Note: the PDK is modified. The flow below ran on ASAP7 with modified .lib files, in which the cells' delays, pin capacitances and power were randomly rescaled. The results are therefore not those of the original ASAP7. The other PDK files (.lef, .gds, wire RC) are unchanged.

### config.mk
export PLATFORM = asap7
export DESIGN_NAME = sqrt_batch_master
export DESIGN_NICKNAME = d
export VERILOG_FILES = /design/src/rtl/sqrt_batch_pkg.sv /design/src/rtl/sqrt_batch_master_poll_timer.sv /design/src/rtl/sqrt_batch_master.sv
export SDC_FILE = /design/constraint.sdc
export NUM_CORES = 1
export LEC_CHECK = 0
export BC_NLDM_LIB_FILES = /design/modified/asap7sc7p5t_AO_RVT_FF_nldm_211120.lib /design/modified/asap7sc7p5t_INVBUF_RVT_FF_nldm_220122.lib /design/modified/asap7sc7p5t_OA_RVT_FF_nldm_211120.lib /design/modified/asap7sc7p5t_SIMPLE_RVT_FF_nldm_211120.lib /design/modified/asap7sc7p5t_SEQ_RVT_FF_nldm_220123.lib
export BUFFER_PORTS_ARGS = -buffer_cell BUFx2_ASAP7_75t_R
export CORE_AREA = 1.5 1.5 17.4 17.6
export CORNER = BC
export CTS_CLUSTER_DIAMETER = 50
export DETAILED_ROUTE_END_ITERATION = 10
export DIE_AREA = 0 0 18.9 19.1
export PLACE_DENSITY = 0.84
export SYNTH_ARGS = -nofsm -noshare
export SYNTH_HDL_FRONTEND = slang
export SYNTH_SLANG_ARGS = --single-unit
### constraint.sdc
# times in ps, capacitances in fF
create_clock -name clk -period 663 [get_ports clk]
set_clock_uncertainty 5 [all_clocks]
set_input_delay 66.3 -clock clk [delete_from_list [all_inputs] [get_ports clk]]
set_output_delay 66.3 -clock clk [all_outputs]
set_load 0.5 [all_outputs]
### src/rtl/sqrt_batch_pkg.sv
// Shared types and constants for the square-root batch bus master.
// Accelerator register offsets are relative to the ACCEL_BASE parameter of the top.
package sqrt_batch_pkg;

    typedef enum logic [2:0] {
        IDLE,
        RD_SRC,
        WR_ACC,
        WAIT_BUSY,
        WAIT_IDLE,
        RD_RES,
        WR_DST,
        FINISH
    } state_t;

    localparam logic [31:0] OFF_IN   = 32'h0;
    localparam logic [31:0] OFF_RES  = 32'h4;
    localparam logic [31:0] OFF_STAT = 32'h8;
    localparam int          STAT_BIT = 0;

endpackage

### src/rtl/sqrt_batch_master_poll_timer.sv
// Cycle counter bounding how long the master may sit in one status-poll state.
// Saturates once expired so a stuck slave cannot wrap it back to zero.
module poll_timer #(
    parameter int TIMEOUT = 64
) (
    input  logic clk,
    input  logic reset,
    input  logic clr,
    input  logic en,
    output logic expired
);

    localparam int CW = (TIMEOUT > 1) ? $clog2(TIMEOUT) : 1;

    logic [CW-1:0] cnt;

    // expired marks the TIMEOUT-th cycle spent polling
    assign expired = en && (cnt >= CW'(TIMEOUT - 1));

    always_ff @(posedge clk or posedge reset) begin
        if (reset) begin
            cnt <= '0;
        end else if (clr) begin
            cnt <= '0;
        end else if (en && !expired) begin
            cnt <= cnt + 1'b1;
        end
    end

endmodule

### src/rtl/sqrt_batch_master.sv
// Second bus master that streams radicands through the square-root accelerator
// and writes each root back to memory without CPU involvement.
module sqrt_batch_master
    import sqrt_batch_pkg::*;
#(
    parameter logic [31:0] ACCEL_BASE = 32'h0000_0000,
    parameter int          TIMEOUT    = 64
) (
    input  logic        clk,
    input  logic        reset,
    input  logic        cmd_start,
    input  logic [31:0] cmd_src,
    input  logic [31:0] cmd_dst,
    input  logic [15:0] cmd_count,
    output logic        busy,
    output logic        done,
    output logic        err,
    output logic [15:0] processed,
    output logic        m_cs,
    output logic        m_we,
    output logic [31:0] m_addr,
    output logic [31:0] m_wdata,
    input  logic [31:0] m_rdata
);

    state_t      state, next_state;
    logic [31:0] src_ptr, dst_ptr, data_reg;
    logic [15:0] remaining;
    logic        expired, timed_out, poll_en;

    assign busy    = (state != IDLE);
    assign done    = (state == FINISH);
    assign poll_en = (state == WAIT_BUSY) || (state == WAIT_IDLE);

    // The timer restarts on every state change, so each WAIT state gets a fresh budget
    poll_timer #(.TIMEOUT(TIMEOUT)) u_timer (
        .clk     (clk),
        .reset   (reset),
        .clr     (next_state != state),
        .en      (poll_en),
        .expired (expired)
    );

    always_ff @(posedge clk or posedge reset) begin
        if (reset) begin
            state <= IDLE;
        end else begin
            state <= next_state;
        end
    end

    // Bus outputs depend only on state and registers; m_rdata only steers next_state
    always_comb begin
        next_state = state;
        timed_out  = 1'b0;
        m_cs       = 1'b0;
        m_we       = 1'b0;
        m_addr     = 32'h0;
        m_wdata    = 32'h0;
        case (state)
            IDLE: begin
                if (cmd_start) begin
                    next_state = (cmd_count == 16'd0) ? FINISH : RD_SRC;
                end
            end
            RD_SRC: begin
                m_cs       = 1'b1;
                m_addr     = src_ptr;
                next_state = WR_ACC;
            end
            WR_ACC: begin
                m_cs       = 1'b1;
                m_we       = 1'b1;
                m_addr     = ACCEL_BASE + OFF_IN;
                m_wdata    = data_reg;
                next_state = WAIT_BUSY;
            end
            WAIT_BUSY: begin
                m_cs   = 1'b1;
                m_addr = ACCEL_BASE + OFF_STAT;
                if (m_rdata[STAT_BIT]) begin
                    next_state = WAIT_IDLE;
                end else if (expired) begin
                    timed_out  = 1'b1;
                    next_state = FINISH;
                end
            end
            WAIT_IDLE: begin
                m_cs   = 1'b1;
                m_addr = ACCEL_BASE + OFF_STAT;
                if (!m_rdata[STAT_BIT]) begin
                    next_state = RD_RES;
                end else if (expired) begin
                    timed_out  = 1'b1;
                    next_state = FINISH;
                end
            end
            RD_RES: begin
                m_cs       = 1'b1;
                m_addr     = ACCEL_BASE + OFF_RES;
                next_state = WR_DST;
            end
            WR_DST: begin
                m_cs       = 1'b1;
                m_we       = 1'b1;
                m_addr     = dst_ptr;
                m_wdata    = data_reg;
                next_state = (remaining == 16'd1) ? FINISH : RD_SRC;
            end
            FINISH: begin
                next_state = IDLE;
            end
            default: begin
                next_state = IDLE;
            end
        endcase
    end

    // data_reg carries the radicand into the accelerator and later the root out to memory
    always_ff @(posedge clk or posedge reset) begin
        if (reset) begin
            src_ptr   <= 32'h0;
            dst_ptr   <= 32'h0;
            data_reg  <= 32'h0;
            remaining <= 16'h0;
            processed <= 16'h0;
            err       <= 1'b0;
        end else begin
            case (state)
                IDLE: begin
                    if (cmd_start) begin
                        src_ptr   <= cmd_src & ~32'h3;
                        dst_ptr   <= cmd_dst & ~32'h3;
                        remaining <= cmd_count;
                        processed <= 16'h0;
                        err       <= 1'b0;
                    end
                end
                RD_SRC, RD_RES: begin
                    data_reg <= m_rdata;
                end
                WAIT_BUSY, WAIT_IDLE: begin
                    if (timed_out) begin
                        err <= 1'b1;
                    end
                end
                WR_DST: begin
                    src_ptr   <= src_ptr + 32'd4;
                    dst_ptr   <= dst_ptr + 32'd4;
                    processed <= processed + 16'd1;
                    remaining <= remaining - 16'd1;
                end
                default: begin
                end
            endcase
        end
    end

endmodule
### asap7_excerpts/config.mk
# Some lines of asap7/config.mk
# The design's config.mk overrides what is set with ?=.
export DONT_USE_CELLS          = *x1p*_ASAP7* *xp*_ASAP7*
export DONT_USE_CELLS          += SDF* ICG*
export IO_PLACER_H             ?= M4
export IO_PLACER_V             ?= M5
export PLACE_DENSITY ?= 0.60
export MIN_ROUTING_LAYER       ?= M2
export MIN_CLK_ROUTING_LAYER   ?= M4
export MAX_ROUTING_LAYER       ?= M7
### asap7_excerpts/tech.lef
# Some lines of asap7/lef/asap7_tech_1x_201209.lef
LAYER M2
  TYPE ROUTING ;
  DIRECTION HORIZONTAL ;
  WIDTH 0.018 ;
  PITCH 0.045 0.036 ;
END M2
LAYER M3
  TYPE ROUTING ;
  DIRECTION VERTICAL ;
  PITCH 0.036 ;
  WIDTH 0.018 ;
END M3
LAYER M4
  TYPE ROUTING ;
  DIRECTION HORIZONTAL ;
  PITCH 0.048 ;
  WIDTH 0.024 ;
END M4
LAYER M5
  TYPE ROUTING ;
  DIRECTION VERTICAL ;
  PITCH 0.048 ;
  WIDTH 0.024 ;
END M5
LAYER M6
  TYPE ROUTING ;
  DIRECTION HORIZONTAL ;
  PITCH 0.064 ;
  WIDTH 0.032 ;
END M6
LAYER M7
  TYPE ROUTING ;
  DIRECTION VERTICAL ;
  PITCH 0.064 ;
  WIDTH 0.032 ;
  TYPE ROUTING ;
  DIRECTION VERTICAL ;
END M7
# Some lines of asap7/lef/asap7sc7p5t_28_R_1x_220121a.lef
SITE asap7sc7p5t
  CLASS CORE ;
  SIZE 0.054 BY 0.270 ;
END asap7sc7p5t
### asap7_excerpts/setRC.tcl
# Some lines of asap7/setRC.tcl
# Resistance in kohm and capacitance in fF, per um of wire. Final timing uses extracted values instead.
set_layer_rc -layer M2 -resistance 4.62311E-02 -capacitance 1.84542E-01
set_layer_rc -layer M3 -resistance 3.63251E-02 -capacitance 1.53955E-01
set_layer_rc -layer M4 -resistance 2.03083E-02 -capacitance 1.89434E-01
set_layer_rc -layer M5 -resistance 1.93005E-02 -capacitance 1.71593E-01
set_layer_rc -layer M6 -resistance 1.18619E-02 -capacitance 1.76146E-01
set_layer_rc -layer M7 -resistance 1.25311E-02 -capacitance 1.47030E-01
set_wire_rc -signal -resistance 3.23151E-02 -capacitance 1.73323E-01
set_wire_rc -clock -resistance 5.13971E-02 -capacitance 1.44549E-01
### asap7_excerpts/modified/cells.lib
/* modified .lib: these are not the original PDK's values */
/* Excerpt of the modified library that the flow read. Cells: for some kinds of gate, the type with
   the most instances after synthesis. Some cells of the worst setup path after synthesis are
   included. Delay tables are given for some arcs of that path, cut to the rows and columns near its
   slews and loads. Of an arc's conditions, only those that set its delay on the path are kept. The
   other tables are samples, cut to their first index points. All files have the units and
   conditions of the first. Other cells, attributes and tables are omitted. */
/* /design/modified/asap7sc7p5t_AO_RVT_FF_nldm_211120.lib (modified) */
library (asap7sc7p5t_AO_RVT_FF_nldm_211120) {
  delay_model : table_lookup;
  capacitive_load_unit (1,ff);
  leakage_power_unit : "1pW";
  time_unit : "1ps";
  voltage_unit : "1V";
  input_threshold_pct_fall : 50;
  input_threshold_pct_rise : 50;
  nom_voltage : 0.77;
  output_threshold_pct_fall : 50;
  output_threshold_pct_rise : 50;
  slew_lower_threshold_pct_fall : 10;
  slew_lower_threshold_pct_rise : 10;
  slew_upper_threshold_pct_fall : 90;
  slew_upper_threshold_pct_rise : 90;
  lu_table_template (delay_template_7x7_x1) {
    variable_1 : input_net_transition;
    variable_2 : total_output_net_capacitance;
  }
  cell (AO21x1_ASAP7_75t_R) {
    area : 0.08748;
    leakage_power () {
      value : 64.7919;
    }
    pin (Y) {
      direction : output;
      function : "(A1 * A2) + (B)";
    }
    pin (A1) {
      direction : input;
      capacitance : 0.533207;
    }
    pin (A2) {
      direction : input;
      capacitance : 0.545389;
    }
    pin (B) {
      direction : input;
      capacitance : 0.545638;
    }
  }
  cell (AO32x1_ASAP7_75t_R) {
    area : 0.11664;
    pin (Y) {
      direction : output;
      function : "(A1 * A2 * A3) + (B1 * B2)";
      timing () {
        related_pin : "B1";
        timing_sense : positive_unate;
        timing_type : combinational;
        when : "(A1 * A2 * !A3 * B2)";
        cell_rise (delay_template_7x7_x1) {
          index_1 ("10, 20, 40");
          index_2 ("0.72, 1.44");
          values ( \
            "15.2083, 17.5109", \
            "17.423, 19.7215", \
            "20.8226, 23.1754" \
          );
        }
      }
    }
    pin (A1) {
      direction : input;
      capacitance : 0.478102;
    }
    pin (A2) {
      direction : input;
      capacitance : 0.403974;
    }
    pin (A3) {
      direction : input;
      capacitance : 0.445005;
    }
    pin (B1) {
      direction : input;
      capacitance : 0.417882;
    }
    pin (B2) {
      direction : input;
      capacitance : 0.381057;
    }
  }
}
/* /design/modified/asap7sc7p5t_INVBUF_RVT_FF_nldm_220122.lib (modified) */
library (asap7sc7p5t_INVBUF_RVT_FF_nldm_211120) {
  lu_table_template (delay_template_7x7_x1) {
    variable_1 : input_net_transition;
    variable_2 : total_output_net_capacitance;
  }
  power_lut_template (power_template_7x7_x1) {
    variable_1 : input_transition_time;
    variable_2 : total_output_net_capacitance;
  }
  cell (BUFx2_ASAP7_75t_R) {
    area : 0.0729;
    leakage_power () {
      value : 104.374;
    }
    pin (Y) {
      direction : output;
      function : "A";
      timing () {
        related_pin : "A";
        timing_sense : positive_unate;
        timing_type : combinational;
        cell_rise (delay_template_7x7_x1) {
          index_1 ("5, 10, 20, 40");
          index_2 ("1.44, 2.88, 5.76");
          values ( \
            "11.293, 13.3283, 16.9373", \
            "12.65, 14.6801, 18.2912", \
            "15.0548, 17.0722, 20.6742", \
            "18.3196, 20.4019, 24.0158" \
          );
        }
        cell_fall (delay_template_7x7_x1) {
          index_1 ("10, 20, 40");
          index_2 ("2.88, 5.76");
          values ( \
            "15.1757, 18.5075", \
            "17.9339, 21.2681", \
            "22.2317, 25.6796" \
          );
        }
      }
      internal_power () {
        related_pin : "A";
        rise_power (power_template_7x7_x1) {
          index_1 ("5, 10, 20");
          index_2 ("1.44, 2.88");
          values ( \
            "0.247838, 0.259148", \
            "0.240419, 0.250268", \
            "0.234121, 0.241001" \
          );
        }
      }
    }
    pin (A) {
      direction : input;
      capacitance : 0.473174;
    }
  }
  cell (INVx1_ASAP7_75t_R) {
    area : 0.04374;
    leakage_power () {
      value : 47.2935;
    }
    pin (Y) {
      direction : output;
      function : "!A";
      timing () {
        related_pin : "A";
        timing_sense : negative_unate;
        timing_type : combinational;
        cell_rise (delay_template_7x7_x1) {
          index_1 ("10, 20");
          index_2 ("2.88, 5.76, 11.52, 23.04");
          values ( \
            "11.0776, 17.7653, 31.0372, 57.5355", \
            "14.1454, 20.8366, 34.0663, 60.5028" \
          );
        }
      }
    }
    pin (A) {
      direction : input;
      capacitance : 0.799948;
    }
  }
}
/* /design/modified/asap7sc7p5t_OA_RVT_FF_nldm_211120.lib (modified) */
library (asap7sc7p5t_OA_RVT_FF_nldm_211120) {
  lu_table_template (delay_template_7x7_x1) {
    variable_1 : input_net_transition;
    variable_2 : total_output_net_capacitance;
  }
  cell (OA21x2_ASAP7_75t_R) {
    area : 0.10206;
    leakage_power () {
      value : 151.543;
    }
    pin (Y) {
      direction : output;
      function : "(A1 * B) + (A2 * B)";
      timing () {
        related_pin : "A1";
        timing_sense : positive_unate;
        timing_type : combinational;
        cell_rise (delay_template_7x7_x1) {
          index_1 ("5, 10, 20");
          index_2 ("1.44, 2.88, 5.76");
          values ( \
            "13.0975, 15.2166, 18.8466", \
            "14.3213, 16.441, 20.0681", \
            "16.6677, 18.7656, 22.3853" \
          );
        }
      }
    }
    pin (A1) {
      direction : input;
      capacitance : 0.612173;
    }
    pin (A2) {
      direction : input;
      capacitance : 0.642005;
    }
    pin (B) {
      direction : input;
      capacitance : 0.629958;
    }
  }
}
/* /design/modified/asap7sc7p5t_SIMPLE_RVT_FF_nldm_211120.lib (modified) */
library (asap7sc7p5t_SIMPLE_RVT_FF_nldm_250407) {
  lu_table_template (delay_template_7x7) {
    variable_1 : input_net_transition;
    variable_2 : total_output_net_capacitance;
  }
  power_lut_template (power_template_7x7) {
    variable_1 : input_transition_time;
    variable_2 : total_output_net_capacitance;
  }
  cell (AND3x1_ASAP7_75t_R) {
    area : 0.08748;
    cell_leakage_power : 74.1546;
    leakage_power () {
      value : 74.1546;
    }
    pin (Y) {
      direction : output;
      function : "(A * B * C)";
      timing () {
        related_pin : "A";
        timing_sense : positive_unate;
        timing_type : combinational;
        cell_rise (delay_template_7x7) {
          index_1 ("20, 40, 80");
          index_2 ("2.88, 5.76, 11.52");
          values ( \
            "25.0251, 32.4669, 46.6743", \
            "28.3305, 35.9229, 50.1896", \
            "32.807, 40.3759, 54.7851" \
          );
        }
      }
    }
    pin (A) {
      direction : input;
      capacitance : 0.803586;
    }
    pin (B) {
      direction : input;
      capacitance : 0.75331;
    }
    pin (C) {
      direction : input;
      capacitance : 0.793863;
    }
  }
  cell (NAND2x1_ASAP7_75t_R) {
    area : 0.08748;
    cell_leakage_power : 107.344;
    leakage_power () {
      value : 107.344;
    }
    pin (Y) {
      direction : output;
      function : "(!A) + (!B)";
      timing () {
        related_pin : "A";
        timing_sense : negative_unate;
        timing_type : combinational;
        cell_rise (delay_template_7x7) {
          index_1 ("5, 10");
          index_2 ("0.72, 1.44, 2.88");
          values ( \
            "9.61613, 12.0989, 16.9251", \
            "11.6485, 14.1462, 19.0052" \
          );
        }
      }
    }
    pin (A) {
      direction : input;
      capacitance : 1.03582;
    }
    pin (B) {
      direction : input;
      capacitance : 1.03733;
    }
  }
  cell (NOR2x1_ASAP7_75t_R) {
    area : 0.08748;
    cell_leakage_power : 77.9839;
    leakage_power () {
      value : 77.9839;
    }
    pin (Y) {
      direction : output;
      function : "(!A * !B)";
      timing () {
        related_pin : "A";
        timing_sense : negative_unate;
        timing_type : combinational;
        cell_rise (delay_template_7x7) {
          index_1 ("5, 10");
          index_2 ("0.72, 1.44, 2.88");
          values ( \
            "4.94239, 6.31843, 9.00979", \
            "5.83015, 7.25011, 9.95494" \
          );
        }
      }
      internal_power () {
        related_pin : "B";
        rise_power (power_template_7x7) {
          index_1 ("5, 10");
          index_2 ("0.72, 1.44, 2.88");
          values ( \
            "0.606088, 0.620095, 0.63136", \
            "0.590515, 0.602131, 0.617439" \
          );
        }
      }
    }
    pin (A) {
      direction : input;
      capacitance : 1.01318;
    }
    pin (B) {
      direction : input;
      capacitance : 1.0269;
    }
  }
  cell (OR3x1_ASAP7_75t_R) {
    area : 0.08748;
    cell_leakage_power : 64.0699;
    leakage_power () {
      value : 64.0699;
    }
    pin (Y) {
      direction : output;
      function : "(A) + (B) + (C)";
      timing () {
        related_pin : "A";
        timing_sense : positive_unate;
        timing_type : combinational;
        cell_rise (delay_template_7x7) {
          index_1 ("5, 10, 20");
          index_2 ("0.72, 1.44");
          values ( \
            "10.5847, 12.7901", \
            "12.0757, 14.2839", \
            "14.1124, 16.3524" \
          );
        }
      }
    }
    pin (A) {
      direction : input;
      capacitance : 0.666769;
    }
    pin (B) {
      direction : input;
      capacitance : 0.625451;
    }
    pin (C) {
      direction : input;
      capacitance : 0.659193;
    }
  }
  cell (TIEHIx1_ASAP7_75t_R) {
    area : 0.04374;
    cell_leakage_power : 0.873494;
    leakage_power () {
      value : 0.873494;
    }
    pin (H) {
      direction : output;
      function : "1";
    }
  }
  cell (XNOR2x2_ASAP7_75t_R) {
    area : 0.16038;
    cell_leakage_power : 131.21;
    leakage_power () {
      value : 131.21;
    }
    pin (Y) {
      direction : output;
      function : "(A * B) + (!A * !B)";
      timing () {
        related_pin : "A";
        timing_sense : non_unate;
        timing_type : combinational;
        cell_rise (delay_template_7x7) {
          index_1 ("5, 10");
          index_2 ("1.44, 2.88");
          values ( \
            "19.6985, 21.8526", \
            "20.7962, 22.9553" \
          );
        }
      }
    }
    pin (A) {
      direction : input;
      capacitance : 0.974016;
    }
    pin (B) {
      direction : input;
      capacitance : 0.912906;
    }
  }
}
/* /design/modified/asap7sc7p5t_SEQ_RVT_FF_nldm_220123.lib (modified) */
library (asap7sc7p5t_SEQ_RVT_FF_nldm_220123) {
  lu_table_template (delay_template_7x7) {
    variable_1 : input_net_transition;
    variable_2 : total_output_net_capacitance;
  }
  power_lut_template (passive_power_template_7x1) {
    variable_1 : input_transition_time;
  }
  cell (DFFASRHQNx1_ASAP7_75t_R) {
    area : 0.37908;
    leakage_power () {
      value : 257.406;
    }
    pin (QN) {
      direction : output;
      function : "IQN";
      timing () {
        related_pin : "CLK";
        timing_sense : non_unate;
        timing_type : rising_edge;
        cell_fall (delay_template_7x7) {
          index_1 ("5, 10");
          index_2 ("0.72, 1.44");
          values ( \
            "29.5831, 32.757", \
            "30.8242, 34.0021" \
          );
        }
      }
    }
    pin (CLK) {
      direction : input;
      capacitance : 0.598751;
      internal_power () {
        when : "(!D * !RESETN * !SETN * !QN)";
        rise_power (passive_power_template_7x1) {
          index_1 ("5, 10");
          values ( \
            "0.5352, 0.527456" \
          );
        }
      }
    }
    pin (D) {
      direction : input;
      capacitance : 0.741881;
    }
    pin (RESETN) {
      direction : input;
      capacitance : 0.955462;
    }
    pin (SETN) {
      direction : input;
      capacitance : 1.38571;
    }
    ff (IQN,IQNN) {
      clear : "!SETN";
      clocked_on : "CLK";
      next_state : "!D";
      preset : "!RESETN";
    }
  }
}
Results with the modified .lib:
=== Use of the excerpt's cells after synthesis ===
{| class="wikitable"
|+ Cells by type
! library cell !! count !! total area (um2)
|-
| DFFASRHQNx1 || 134 || 50.797
|-
| INVx1 || 104 || 4.549
|-
| BUFx2 || 103 || 7.509
|-
| NOR2x1 || 68 || 5.949
|-
| AO21x1 || 65 || 5.686
|-
| AO32x1 || 50 || 5.832
|-
| NAND2x1 || 49 || 4.287
|-
| OA21x2 || 48 || 4.899
|-
| OR3x1 || 45 || 3.937
|-
| AND3x1 || 25 || 2.187
|-
| XNOR2x2 || 4 || 0.642
|-
| TIEHIx1 || 1 || 0.044
|-
| other types (26) || 230 || 27.235
|-
| total || 926 || 123.551
|}

=== Worst setup path after synthesis, arc by arc ===
OpenSTA, ideal clock, no wires.

* Path type: reg2out
* Clock arrival at the launching flip-flop: 0.0 ps

{| class="wikitable"
|+ Arc by arc
! library cell !! timing arc !! edge in and out !! input slew (ps) !! fanout !! output load (fF) !! arc delay (ps) !! arrival at the output (ps)
|-
| DFFASRHQNx1 || CLK -> QN || rise -> fall || 0.0 || 1 || 0.47 || 27.3 || 27.3
|-
| BUFx2 || A -> Y || fall -> fall || 10.3 || 7 || 4.80 || 17.5 || 44.7
|-
| INVx1 || A -> Y || fall -> rise || 13.2 || 10 || 6.90 || 21.4 || 66.1
|-
| AND3x1 || A -> Y || rise -> rise || 37.7 || 5 || 2.97 || 28.2 || 94.3
|-
| BUFx2 || A -> Y || rise -> rise || 21.0 || 10 || 5.43 || 20.4 || 114.7
|-
| BUFx2 || A -> Y || rise -> rise || 16.9 || 10 || 5.14 || 19.2 || 133.9
|-
| AO32x1 || B1 -> Y || rise -> rise || 16.1 || 1 || 0.47 || 15.8 || 149.7
|-
| BUFx2 || A -> Y || rise -> rise || 7.2 || 1 || 0.50 || 10.6 || 160.2
|}

* Arrival: 160.2 ps
* Required time: 591.7 ps
* Slack: 431.5 ps

Results with the modified .lib:
==> metrics.yaml <==
status: "complete, no violations"
routed_wl_um: 3150
cap_viol_max_count: 0
drtIter0Drc: 397
die_h_um: 19.1
vias: 10200
synth.most_common_cell: "DFFASRHQNx1"
grt_max_degree: 105
finalCritPeriodShare_pct: 64.0
cts_tree: "built"
io_pins: 200
hp-start: "m_rdata[3]"
end_kind: "output port"
routed_via_density: 7.86
rsz0062_at_grt: "false"
tightest_slew_ps: 177
synth_area_um2: 124
path_clk_slew_ps: 15
place_ws_ps: 281
clock-sinks: 134
min_to: "data_reg[3]$_DFFE_PP0P_"
antenna_cells: 0
start_util_pct: 48.9
clock_path_buffers: 2
fin_nets: 1288
yosysTopAreaCell: "DFFASRHQNx1"
synth_area_per_cell_um2: 0.133
firstDrtPassIters: 4
syn_inst: 926
crit-reg2reg-capture: "remaining[9]$_DFFE_PP0P_"
ys_ff_latch: 134
finalSetupTns_ps: 0
ys.flop_type: "DFFASRHQNx1"
final_util_pct: 57.7
portBuffers: 193
max_freq_mhz: 2360
die_width_um: 18.9
finalMaxSlewViolations: 0
finalHoldViolCount: 0
area_growth_pct: 18.1
cts_resized: 0
start_kind: "register"
largest_reg_flops: 32
hpwl_um: 2230
finalSetupViolCount: 0
reg2reg_depth: 6
final.min_clock_period_ps: 424
r2r_start: "state[2]$_DFF_PP0_"
grt_pass1_wl_um: 4810
drc_errors: 0
ctsHoldBuffers: 0
async_flop_share_pct: 100
cts-root-buf: "BUFx4"
insertion_delay_ps: 55
place_congestion: 0.555
synth.distinct_cells: 38
leakage_uw: 0.0830
rows: 59
h-tree-depth: 4
critPathArrivalTime_ps: 353
critPathKind: "reg -> out"
core-area_um2: 253
ant_nets: 0
drive_above_1_share_pct: 30.5
ys_top_cells_by_count: "DFFASRHQNx1, INVx1, BUFx2"
irDropWorstVdd_uv: 5370
yosysWarnings: 1
p_per_area_nw_per_um2: 15100
post-cts-setup-buffers: 0
synth_top_cell_area_share_pct: 41.1
hp-class: "in -> reg"
detail_route.wl_per_cell_um: 2.42
dieArea_um2: 361
synth_area_leaders: "DFFASRHQNx1, BUFx2, NOR2x1"
crit_fanout: 61
slew_headroom_pct: 44.5
nFillCells: 1276
numCtsBuffers: 17
yosysSeqAreaShare_pct: 41.1
crit_required_ps: 592
first_global_vias: 9015
setup_ws_ps: 239
hold_depth: 2
globalRoute.totalOverflow: 0
track_usage_pct: 10.2
rrSetupSlack_ps: 311
## through the flow
step           cell area (µm²)  hold slack [ps]  total power [µW]  instances
2_1_floorplan              129             25.3              1720       1060
3_3_place_gp               140             26.3              1840       1270
3_5_place_dp               140             26.5              1850       1271
4_1_cts                    146             19.0              2200       1303
5_1_grt                    146             14.3              2260       1304
6_report                   146             17.1              2210       1304
## cell usage in the layout, fill, tap and decap left out, drive strengths merged
cell type / count
AOI22: 2
AND3: 25
AND2: 19
OA21: 48
NAND2: 49
AND4: 17
DFFASRHQN: 134
AO222: 3
NAND3: 2
AO21: 65
OR5: 16
TIELO: 2
OR4: 34
AO221: 24
NOR2: 68
XNOR2: 4
OR3: 46
AOI211: 3
OAI21: 20
OA22: 2
OA222: 3
XOR2: 3
OAI22: 12
OR2: 19
TIEHI: 134
OA33: 1
AO22: 2
BUF: 218
NOR3: 6
INV: 116
OA211: 21
AO31: 1
AND5: 4
AOI21: 10
CKINVDC: 3
AO32: 50
## kinds of logic (layout without fill, tap and decap cells)
logic type / Yosys count / count (layout) / synth area share [%]
simple gates: 305 / 305 / 23.2
compound gates: 267 / 267 / 24.6
buf+inv: 211 / 337 / 10.1
flops: 134 / 134 / 41.1
xor+xnor: 7 / 7 / 0.909
other cells: 2 / 136 / 0.0708
## area by class of cell
| class | count | area [µm²] | area share [%] |
|---|---|---|---|
| inverter | 104 | 4.58 | 3.14 |
| timing repair buffer | 201 | 15.2 | 10.4 |
| clock buffer | 17 | 3.37 | 2.31 |
| tie | 136 | 5.95 | 4.08 |
| multi-input combinational | 579 | 60.2 | 41.3 |
| tap | 118 | 3.44 | 2.36 |
| clock inverter | 15 | 2.30 | 1.58 |
| sequential | 134 | 50.8 | 34.8 |
## layer usage
layer  share of wire (%)  routed length [µm]  global-route usage, %
M7                     0                   0                      0
M2                    33                1050                   22.9
M4                    15                 463                   3.94
M3                    48                1520                   20.4
M6                     0                   0                      0
M5                   3.8                 121                   2.52
## worst max-delay path by stage
stage	start	endpoint	slack (ps)	depth (start not counted)
3_5_place_dp	state[2]$_DFF_PP0_	m_addr[20]	281	4
6_report	state[2]$_DFF_PP0_	m_addr[27]	239	5
4_1_cts	state[2]$_DFF_PP0_	m_addr[20]	227	4
2_1_floorplan	reset	data_reg[0]$_DFFE_PP0P_	323	1
5_1_grt	state[2]$_DFF_PP0_	m_addr[27]	236	5
3_3_place_gp	state[2]$_DFF_PP0_	m_addr[29]	281	4
## worst max-delay path, cell delays in order (launching register included)
cell         delay (ps)
DFFASRHQNx1          84
INVx1                51
AND3x2               70
BUFx16f              30
AO32x1               22
BUFx2                12
## power by group
| part | internal (µW) | switching [µW] |
|---|---|---|
| registers | 755 | 183 |
| clock network | 182 | 174 |
| logic | 535 | 380 |
| total | 1470 | 736 |
Power figures use the tool's default switching activity.
